$ cat src/rtl/audio_bram_recorder.sv
// ---------------------------------------------------------------------------
// audio_bram_recorder
//
// Captures a single take of 8-bit unsigned audio samples into a BRAM. Each
// accepted sample_tick becomes one BRAM write on the following cycle. A take
// ends when the file fills (FILE_SIZE samples) or when stop is pulsed.
//
// Optional feature (macro REC_TRIGGER_EN):
//   When defined, start arms the recorder instead of recording at once. The
//   first tick whose magnitude about midscale 128 is at least THRESHOLD is
//   written to address 0 and recording begins. Quieter ticks are dropped.
//   When undefined, the ARMED state and the threshold compare are absent.
//
// Ports:
//   CLK          in   system clock
//   RESET_N      in   synchronous, active-low reset
//   sample_in    in   8-bit unsigned sample, midscale 128
//   sample_tick  in   one-cycle strobe, sample_in valid this cycle
//   start        in   one-cycle record request
//   stop         in   one-cycle abort/finish request
//   bram_addr    out  BRAM write address (holds between writes)
//   bram_din     out  BRAM write data
//   bram_we      out  BRAM write enable, one cycle per sample
//   busy         out  high while ARMED or RECORD
//   done         out  high while DONE
//   rec_length   out  samples written in the current/last take
//
// Handshake: sample_tick and start/stop are single-cycle strobes with no
// back-pressure; a tick accepted at a clock edge appears as bram_we=1 for
// exactly the next cycle, together with its address and data.
// ---------------------------------------------------------------------------
module audio_bram_recorder #(
    parameter int ADDRESS_WIDTH = 14,
    parameter int FILE_SIZE     = 14996,
    parameter int THRESHOLD     = 16
) (
    input  logic                     CLK,
    input  logic                     RESET_N,
    input  logic [7:0]               sample_in,
    input  logic                     sample_tick,
    input  logic                     start,
    input  logic                     stop,
    output logic [ADDRESS_WIDTH-1:0] bram_addr,
    output logic [7:0]               bram_din,
    output logic                     bram_we,
    output logic                     busy,
    output logic                     done,
    output logic [ADDRESS_WIDTH:0]   rec_length
);

`ifdef REC_TRIGGER_EN
    typedef enum logic [1:0] {
        S_IDLE   = 2'd0,
        S_ARMED  = 2'd1,
        S_RECORD = 2'd2,
        S_DONE   = 2'd3
    } state_t;
    localparam state_t START_STATE = S_ARMED;
`else
    typedef enum logic [1:0] {
        S_IDLE   = 2'd0,
        S_RECORD = 2'd2,
        S_DONE   = 2'd3
    } state_t;
    localparam state_t START_STATE = S_RECORD;
`endif

    // Pointer is one bit wider than the address so it can reach FILE_SIZE
    // (the "file full" value) without wrapping back to 0.
    localparam logic [ADDRESS_WIDTH:0] LEN_FULL = (ADDRESS_WIDTH+1)'(FILE_SIZE);
    localparam logic [ADDRESS_WIDTH:0] PTR_ONE  = (ADDRESS_WIDTH+1)'(1);

    state_t                 state;
    logic [ADDRESS_WIDTH:0] wr_ptr;

`ifdef REC_TRIGGER_EN
    logic [7:0] magnitude;
    logic       loud;

    always_comb begin
        magnitude = (sample_in >= 8'd128) ? (sample_in - 8'd128) : (8'd128 - sample_in);
        loud      = (int'(magnitude) >= THRESHOLD);
    end
`endif

    // The pointer counts writes, so it doubles as the take length.
    assign rec_length = wr_ptr;

    always_ff @(posedge CLK) begin
        if (!RESET_N) begin
            state     <= S_IDLE;
            wr_ptr    <= '0;
            bram_addr <= '0;
            bram_din  <= '0;
            bram_we   <= 1'b0;
            busy      <= 1'b0;
            done      <= 1'b0;
        end else begin
            bram_we <= 1'b0;
            case (state)
                S_IDLE, S_DONE: begin
                    // start beats a simultaneous stop here because stop is
                    // simply not looked at in these states.
                    if (start) begin
                        state  <= START_STATE;
                        wr_ptr <= '0;
                        busy   <= 1'b1;
                        done   <= 1'b0;
                    end
                end
`ifdef REC_TRIGGER_EN
                S_ARMED: begin
                    if (stop) begin
                        state <= S_DONE;
                        busy  <= 1'b0;
                        done  <= 1'b1;
                    end else if (sample_tick && loud) begin
                        // The triggering sample is the first one stored.
                        bram_we   <= 1'b1;
                        bram_din  <= sample_in;
                        bram_addr <= wr_ptr[ADDRESS_WIDTH-1:0];
                        wr_ptr    <= wr_ptr + PTR_ONE;
                        state     <= S_RECORD;
                    end
                end
`endif
                S_RECORD: begin
                    // A full pointer means the last address was written on
                    // the previous edge; close the take without writing.
                    // stop also wins over a tick in the same cycle.
                    if (stop || (wr_ptr == LEN_FULL)) begin
                        state <= S_DONE;
                        busy  <= 1'b0;
                        done  <= 1'b1;
                    end else if (sample_tick) begin
                        bram_we   <= 1'b1;
                        bram_din  <= sample_in;
                        bram_addr <= wr_ptr[ADDRESS_WIDTH-1:0];
                        wr_ptr    <= wr_ptr + PTR_ONE;
                    end
                end
                default: begin
                    state <= S_IDLE;
                    busy  <= 1'b0;
                    done  <= 1'b0;
                end
            endcase
        end
    end

endmodule

$ cat config.mk
export PLATFORM = asap7
export DESIGN_NAME = audio_bram_recorder
export DESIGN_NICKNAME = d
export VERILOG_FILES = /design/src/rtl/audio_bram_recorder.sv
export SDC_FILE = /design/constraint.sdc
export NUM_CORES = 1
export LEC_CHECK = 0
export BUFFER_PORTS_ARGS = -buffer_cell BUFx2_ASAP7_75t_R
export CAP_MARGIN = 40
export CORE_MARGIN = 1
export CORE_UTILIZATION = 39
export CORNER = TC
export CTS_BUF_LIST = BUFx8_ASAP7_75t_R BUFx16f_ASAP7_75t_R
export DETAILED_ROUTE_END_ITERATION = 7
export MAX_ROUTING_LAYER = M5
export SKIP_CTS_REPAIR_TIMING = 1
export SLEW_MARGIN = 20
export SYNTH_ARGS = -nofsm -noshare
export SYNTH_HDL_FRONTEND = slang
export SYNTH_SLANG_ARGS = --single-unit
export TNS_END_PERCENT = 30
$ cat constraint.sdc
# times in ps, capacitances in fF
create_clock -name CLK -period 460 [get_ports CLK]
set_clock_uncertainty 10 [all_clocks]
set_input_delay 69 -clock CLK [delete_from_list [all_inputs] [get_ports CLK]]
set_output_delay 69 -clock CLK [all_outputs]
set_load 0.5 [all_outputs]
After elaboration in Yosys (flattened, before gate mapping)
Cells that the tools add are included.
- multipliers: 0
- reductions and logical operators: 8
- magnitude comparators: 0
- mux-type cells: 14
- bitwise operators: 3
- add/sub/neg operators: 1
- div/mod/pow operators: 0
- shifts and indexed selects: 0
- equal/unequal tests: 7
- operators with widths (operator ; count):
    15-bit 2-to-1 mux ; 3
    15-bit one-hot mux with 2 select lines ; 1
    15-bit by 1-bit adder with 15-bit output (second input constant) ; 1
    15-bit by 14-bit equality test with 1-bit output (second input constant) ; 1
    2-bit inequality test (second input constant) ; 4
    1-bit 2-to-1 mux ; 5
    2-bit equality test (second input constant) ; 2
    2-bit 2-to-1 mux ; 2
    1-bit one-hot mux with 2 select lines ; 2
    2-bit one-hot mux with 2 select lines ; 1
    4-bit AND reduction ; 1
    1-bit NOT ; 3
    3-bit AND reduction ; 1
    3-bit OR reduction ; 1
    2-bit zero test ; 1
    2-bit AND reduction ; 1
    2-bit nonzero test ; 1
    2-bit OR reduction ; 1
    1-bit logical OR ; 1
- flip-flop bits (word level): 42
- memory bits (read-only): 0
- word-level logic and storage cells: 40
- memories kept: 0
- bits in writable memories: 0
- latch bits: 0

Depth between registers and ports, before layout
Gate-level depths: netlist of run 1.
- depth after elaboration: 4
- mapped depth: 7

Least setup slack after synthesis of run 1
Ideal clock, no wire load.
- path type: register to register
- start: register wr_ptr[12] (netlist: rec_length[12])
- end: register bram_addr[4]
- stages on the path, launching flop included: 8
- library setup time: 20.1 ps
- data required time: 429.9 ps
- path slack: 173.2 ps
- period minus slack after synthesis: 286.8 ps
- path buffers: 2
- data arrival time: 256.7 ps
- cell sequence: DFFHQNx1 BUFx4f OR3x1 OR5x1 OA31x2 BUFx3 NAND2x1 OA211x2
- word-level cells in the longest chain between the ends: 4
- ends and longest elaborated chain (what ; line ; RTL):
    from (decl) ; 74 ; logic [ADDRESS_WIDTH:0] wr_ptr;
    from (signal assigned) ; 139 ; wr_ptr <= wr_ptr + PTR_ONE;
    15-bit by 14-bit equality test with 1-bit output ; 131 ; if (stop || (wr_ptr == LEN_FULL)) begin
    1-bit logical OR ; 131 ;
    1-bit NOT (no source line) ; -- ;
    3-bit AND reduction (no source line) ; -- ;
    to (signal assigned) ; 138 ; bram_addr <= wr_ptr[ADDRESS_WIDTH-1:0];
    to (decl) ; 43 ; output logic [ADDRESS_WIDTH-1:0] bram_addr,
No other way between the ends.
A chain may end at the register's enable or synchronous reset.

Worst setup path in the final report of run 1
- start: register state[1]
- end: register wr_ptr[12] (netlist: rec_length[12])
- word-level cells in the longest chain between the ends: 4
- elaborated cells on any way between the ends: 10
- ends and longest elaborated chain (what ; line ; RTL):
    from (decl) ; 73 ; state_t state;
    from (signal assigned) ; 91 ; state <= S_IDLE;
    from (signal assigned) ; 105 ; state <= START_STATE;
    from (signal assigned) ; 132 ; state <= S_DONE;
    2-bit equality test / 2-bit zero test (equally long branches) ; 100 ; case (state)
    2-bit OR reduction ; 100 ;
    2-bit inequality test (no source line) / 2-bit nonzero test (equally long branches) ; -- ;
    4-bit AND reduction (no source line) ; -- ;
Several ways; a longest one is shown, not always the timed one.

==> results.yml, run 1 <==
status:
  outcome: "finished clean"
placement:
  place_ws_ps: 99.48
  portBuffers: 52
  gp_congestion: 0.5333
  hpwl_um: 423.9
floorplanning:
  initial_core_util: 0.4083
  die_w_um: 10.70
  die_h_um: 10.70
  core-area_sq_um: 72.32
  floorplan.die_area_sq_um: 114.5
  placementRows: 31
  ios: 53
power_and_ir_drop:
  peakVddDrop_mv: 1.948
  powerDensity_nw_per_um2: 5948
  leakagePower_nw: 32.79
logic_synthesis:
  synth_area_sq_um: 29.52
  synth_flop_cell: "DFFHQNx1"
  ys_seq_area_frac: 0.4049
  synth_cells: 236
  ys_warn_count: 1
  synthArstFlopShare: 0
  ys_ff_latch: 41
  synth_cell_types: 30
  avgSynthCellArea_sq_um: 0.1251
  synth_fp_nets: 249
cts:
  cts-root-buf: "BUFx8"
  cts_tree: "built"
  cts.clk_slew.worst_paths_ps: 17
  cts_sinks: 41
  cts_max_level: 2
  cts_max_path_buffers: 2
  clock_latency_ps: 48
  cts_made_buffers: 5
global_routing:
  grt_usage: 0.08346
  grt_pass1_wl_um: 933
  grt_max_degree: 43
  grt_pass1_vias: 1970
  grt.overflow.total: 0
final_layout:
  final_cell_mix: "BUFx2, INVx1, DFFHQNx1, OA211x2, NAND2x1"
  final_common_cell: "BUFx2"
  area_growth_pct: 17.83
  drive_above_1_share: 0.4301
  num-fill-cells: 386
  n_antenna_cell: 0
  nNetsFinal: 292
setup_path:
  reg2reg_from: "state[1]"
  crit_path_start_kind: "flip-flop"
  startpoint: "state[1]"
  worstSetupPathType: "reg2reg"
  cp_max_fo: 42
  end_kind: "flip-flop"
  cp_data_arrival_time_ps: 371
  crit_required_ps: 486
detailed_routing:
  avgRoutedWirePerCell_um: 1.754
  firstDrtPassIters: 2
  drt_iter0_drc: 27
  vias: 2197
  drt_wl_total_um: 598
  drc: 0
  viasPerCell: 6.443
  ant_nets: 0
sta:
  worstMarginPinSlew_ps: 160.7
  relSlewSlack: 0.4977
  period_needed_ps: 344.9
  setup_viol: 0
  slew_violations: 0
  fmax_mhz: 2899
  grt_setup_unrepaired: "false"
  finalWorstSetupSlack_ps: 115.1
  hold_viol_final: 0
  period_share: 0.7498
  finalSetupTns_ps: 0
run:
  cap_violations: 0
min_path:
  hp-class: "in2reg"
  hp-start: "start"
## layer usage
metal / track usage / vias to the layer above / wire length (um)
M4: 0.02092 / 29 / 44
M2: 0.1548 / 1176 / 265
M5: 0.02176 / 0 / 25
M3: 0.1164 / 113 / 263
M6: - / 0 / 0
M1: - / 879 / -
M7: - / - / 0
## layout make-up
cell class / instances / area, sq um / share of cell area
multi-input combinational: 134 / 14.23 / 0.4091
sequential: 41 / 11.96 / 0.3437
timing repair buffer: 52 / 3.791 / 0.1090
inverter: 45 / 1.997 / 0.05742
tap: 62 / 1.808 / 0.05197
clock buffer: 5 / 0.8748 / 0.02515
clock inverter: 2 / 0.1312 / 0.003772
## worst max-delay path, cell delays in order, from the launching register on
cell,delay [ps]
DFFHQNx1,66
INVx1,26
AND4x1,53
OA31x2,98
AND5x1,57
AO21x1,18
## power breakdown
part / internal [mW] / switching (mW) / leakage (nW)
Sequential: 0.110 / 0.00151 / 9.05
Clock: 0.0386 / 0.0369 / 1.32
Combinational: 0.00969 / 0.0101 / 22.4
Total: 0.158 / 0.0485 / 32.8
## synth_stat cells (all sizes together), types with 5 or more instances
library cell	number	area [sq um]
OR4	6	0.6124
AND4	8	0.8165
AO21	5	0.4374
OR2	12	1.050
BUF	16	1.341
INV	45	1.997
OA21	9	0.9185
AND3	11	0.9623
NAND2	15	1.312
OA211	21	2.449
AND2	9	0.7873
OR3	10	0.8748
DFFHQN	41	11.96
NOR2	5	0.4374
## cells by family (layout without fill, tap and decap cells)
kind of cell	after synthesis	after routing	share of synthesized area
DFF	41	41	0.4049
xor gates and xnor gates	3	3	0.01630
AOI/OAI and AO/OA	47	47	0.1975
buffers and inverters	61	104	0.1131
and+or+nand+nor	84	84	0.2681
## final timing paths
check	end	slack (ps)	depth (start not counted)
max	rec_length[12]	115	5
min	state[0]	40	3
max reg2reg	rec_length[12]	115	5
min reg2reg	bram_addr[0]	50	1
## through the flow
stage	std cells	power [mW]	cell area, sq um	util	hold slack [ps]
after floorplan	236	0.1291	29.52	-	46.30
after global placement	334	0.1351	33.78	0.4671	49.11
after detailed placement	334	0.1351	33.78	0.4671	49.45
after CTS	341	0.2078	34.79	0.4810	40.06
after global routing	341	0.2123	34.79	0.4810	39.92
final	341	0.2069	34.79	0.4810	39.89
## flip-flops by register name (all words and copies together) (netlist names)
register / flops
bram_addr: 14
bram_din: 8
state: 2
busy: 1
bram_we: 1
rec_length: 15
(Power assumes the default switching activity.)
==> run 2: changes to the inputs <==
- clock period: 460 -> 310 ps (I/O delays scaled with it)
==> results.yml, run 2 (synthesis gave the netlist of run 1 again) <==
sta:
  slew_violations: 0
  finalWorstSetupSlack_ps: 20.14
  fmax_mhz: 3450
  relSlewSlack: 0.7577
  grt_setup_unrepaired: "false"
  hold_viol_final: 0
  worstMarginPinSlew_ps: 77.53
  period_needed_ps: 289.9
  setup_viol: 0
  period_share: 0.9350
  finalSetupTns_ps: 0
power_and_ir_drop:
  powerDensity_nw_per_um2: 8639
  leakagePower_nw: 34.66
  peakVddDrop_mv: 2.275
cts:
  cts_tree: "built"
  cts_made_buffers: 5
  cts_max_level: 2
  clock_latency_ps: 48
  cts.clk_slew.worst_paths_ps: 17
  cts_max_path_buffers: 2
  cts_sinks: 41
  cts-root-buf: "BUFx8"
setup_path:
  crit_path_start_kind: "flip-flop"
  rrSetupSlack_ps: 20
  end_kind: "flip-flop"
  cp_data_arrival_time_ps: 323
  crit_required_ps: 343
  worstSetupPathType: "reg2reg"
  cp_max_fo: 21
detailed_routing:
  vias: 2187
  drt_iter0_drc: 40
  drt_wl_total_um: 614
  avgRoutedWirePerCell_um: 1.749
  firstDrtPassIters: 3
  drc: 0
  ant_nets: 0
  viasPerCell: 6.231
final_layout:
  final_common_cell: "BUFx2"
  num-fill-cells: 412
  area_growth_pct: 20.99
  largest_reg_flops: 15
  drive_above_1_share: 0.4498
  final_cell_mix: "BUFx2, INVx1, DFFHQNx1, OA211x2, NAND2x1"
  nNetsFinal: 302
  n_antenna_cell: 0
  finish.utilization: 0.4940
global_routing:
  grt_usage: 0.08646
  grt.overflow.total: 0
  grt_pass1_vias: 2026
  grt_pass1_wl_um: 971
  grt_max_degree: 27
run:
  cap_violations: 0
placement:
  gp_congestion: 0.5407
  hpwl_um: 457.7
  portBuffers: 52
  place_ws_ps: 21.81
floorplanning:
  core-area_sq_um: 72.32
  floorplan.die_area_sq_um: 114.5
  die_w_um: 10.70
  placementRows: 31
  ios: 53
  die_h_um: 10.70
  initial_core_util: 0.4083
status:
  outcome: "finished clean"
min_path:
  hp-class: "in2reg"
[run 2: cell types whose count changed in the layout (fill, tap and decap cells not counted), sizes merged]
cell  change
BUF      +10
[run 2: path summary, 6_finish.rpt]
path	start	to	cells past startpoint
max reg2reg	state[0]	bram_din[4]	5
min reg2reg	bram_addr[0]	bram_addr[0]	1
max	state[0]	bram_din[4]	5
min	start	state[0]	3
[run 2: per-stage QoR]
| step | power [mW] | instance area, sq um | hold WS [ps] | instances |
|---|---|---|---|---|
| floorplan | 0.1916 | 29.52 | 45.91 | 236 |
| global placement | 0.2023 | 34.72 | 49.36 | 344 |
| detailed placement | 0.2024 | 34.72 | 48.78 | 344 |
| CTS | 0.3106 | 35.72 | 17.63 | 351 |
| global route | 0.3160 | 35.72 | 18.36 | 351 |
| finish | 0.3086 | 35.72 | 17.74 | 351 |
[run 2: critical path, stage by stage, from the launching register on]
cell      delay [ps]
DFFHQNx1          70
INVx2             22
OR4x1             55
AO31x2            54
OR2x2             35
OA211x2           35
[run 2: routing by layer]
| layer | global-route usage | routed length, um |
|---|---|---|
| M4 | 0.02885 | 61 |
| M5 | 0.02288 | 25 |
| M2 | 0.1528 | 261 |
| M3 | 0.1211 | 266 |
| M7 | - | 0 |
| M6 | - | 0 |
[run 2: where the power goes]
part / switching, mW / internal, mW / leakage (nW)
registers: 0.00200 / 0.163 / 9.05
clock network: 0.0545 / 0.0572 / 1.32
logic: 0.0156 / 0.0158 / 24.3
[run 2: final cells by class]
type | instances | area (sq um) | share of cell area
Tap cell | 62 | 1.808 | 0.05061
Clock inverter | 2 | 0.1312 | 0.003673
Multi-Input combinational cell | 134 | 14.23 | 0.3984
Timing Repair Buffer | 62 | 4.724 | 0.1322
Sequential cell | 41 | 11.96 | 0.3347
Clock buffer | 5 | 0.8748 | 0.02449
Inverter | 45 | 1.997 | 0.05592
==> run 3: changes to the inputs <==
- BUFFER_PORTS_ARGS: -buffer_cell BUFx2_ASAP7_75t_R -> default
- DONT_BUFFER_PORTS: default -> 1
==> results.yml, run 3 (synthesis gave the netlist of run 1 again) <==
setup_path:
  crit_family: "compound AO/OA/AOI/OAI gates"
  path_buf_inv: 0
  cp_max_fo: 21
  cp_data_arrival_time_ps: 311
  rrSetupSlack_ps: 25
  worstSetupPathType: "reg2reg"
  path_cells: "NOR3x1 > AND5x1 > AO31x2 > OA211x2 > OA21x2"
  crit_path_start_kind: "flip-flop"
  reg2reg_from: "rec_length[13]"
  cpMaxStageDelayCell: "DFFHQNx1"
  end_kind: "flip-flop"
  r2r_end: "rec_length[14]"
  r2r_cells: 5
  crit_required_ps: 336
  critPathMaxStageDelay_ps: 66
final_layout:
  num-fill-cells: 374
  seq_area_sq_um: 11.96
  final_cell_mix: "INVx1, DFFHQNx1, OA211x2, NAND2x1, OR2x2"
  largest_reg_flops: 15
  n_antenna_cell: 0
  drive_above_1_share: 0.3402
  multiInputGateArea_sq_um: 14.23
  area_growth_pct: 9.187
  nNetsFinal: 254
  finish.utilization: 0.4458
  final_common_cell: "INVx1"
cts:
  cts_sinks: 41
  cts_max_path_buffers: 2
  cts_max_level: 2
  cts_made_buffers: 5
  cts-root-buf: "BUFx8"
  clock_latency_ps: 48
  cts_tree: "built"
  cts.clk_slew.worst_paths_ps: 16
sta:
  setup_viol: 0
  fmax_mhz: 3508
  period_needed_ps: 285.1
  slew_violations: 0
  finalSetupTns_ps: 0
  hold_viol_final: 0
  relSlewSlack: 0.7624
  worstMarginPinSlew_ps: 76.05
  period_share: 0.9197
  holdWs_ps: 4.924
  grt_setup_unrepaired: "false"
  finalWorstSetupSlack_ps: 24.90
min_path:
  hp-class: "in2reg"
  worst_hold_path.endpoint: "bram_addr[11]"
  hp-start: "RESET_N"
  whs_path_depth: 2
detailed_routing:
  firstDrtPassIters: 2
  wl_m3_um: 267
  ant_nets: 0
  dr_wl_m4_um: 66
  drt_wl_total_um: 615
  avgRoutedWirePerCell_um: 2.030
  drc: 0
  vias: 2036
  drt_iter0_drc: 98
  m2_length_um: 251
  viasPerCell: 6.719
status:
  outcome: "finished clean"
run:
  cap_violations: 0
power_and_ir_drop:
  peakVddDrop_mv: 2.007
  power_mw: 0.2982
  powerDensity_nw_per_um2: 9250
  leakagePower_nw: 29.48
global_routing:
  grt.overflow.total: 0
  grt_usage: 0.08656
  grt_pass1_wl_um: 945
  grt_max_degree: 38
  grt_pass1_vias: 1829
floorplanning:
  core-area_sq_um: 72.32
  floorplan.die_area_sq_um: 114.5
  ios: 53
  placementRows: 31
  die_h_um: 10.70
  die_w_um: 10.70
  initial_core_util: 0.4083
placement:
  gp_congestion: 0.5047
  portBuffers: 0
  hpwl_um: 446.8
  place_ws_ps: 23.31
[run 3: changes by cell type in the layout (fill, tap and decap cells not counted), sizes merged]
cell	change
BUF	-48
[run 3: per-stage QoR]
step | area (sq um) | std cells
after floorplan | 29.52 | 236
after global placement | 31.01 | 293
after detailed placement | 31.01 | 293
after CTS | 32.02 | 300
after global routing | 32.24 | 303
final | 32.24 | 303
[run 3: layout make-up]
| cell class | instances | area share |
|---|---|---|
| inverter | 45 | 0.06196 |
| multi-input combinational | 134 | 0.4414 |
| sequential | 41 | 0.3709 |
| clock inverter | 2 | 0.004071 |
| tap | 62 | 0.05608 |
| clock buffer | 5 | 0.02714 |
| timing repair buffer | 14 | 0.03844 |
[run 3: how the worst max path moves through the flow]
stage | slack, ps | cells after the start | start | endpoint
3_5_place_dp | 23 | 5 | rec_length[13] | rec_length[14]
2_1_floorplan | 23 | 7 | rec_length[12] | bram_addr[4]
6_report | 25 | 5 | rec_length[13] | rec_length[14]
4_1_cts | 25 | 5 | rec_length[13] | rec_length[14]
3_3_place_gp | 26 | 5 | rec_length[13] | rec_length[14]
5_1_grt | 16 | 5 | rec_length[13] | rec_length[14]
[run 3: report_power, final]
part	switching [mW]	internal, mW
clock	0.0525	0.0571
sequential	0.00225	0.164
combinational	0.0121	0.0106
total	0.0668	0.231
[run 3: per-layer routing]
| metal | GRT usage | vias to the layer above | share of wire |
|---|---|---|---|
| M3 | 0.1235 | 139 | 0.43 |
| M6 | - | 0 | 0 |
| M5 | 0.02363 | 0 | 0.047 |
| M1 | - | 803 | - |
| M7 | - | - | 0 |
| M2 | 0.1471 | 1064 | 0.41 |
| M4 | 0.03173 | 30 | 0.11 |
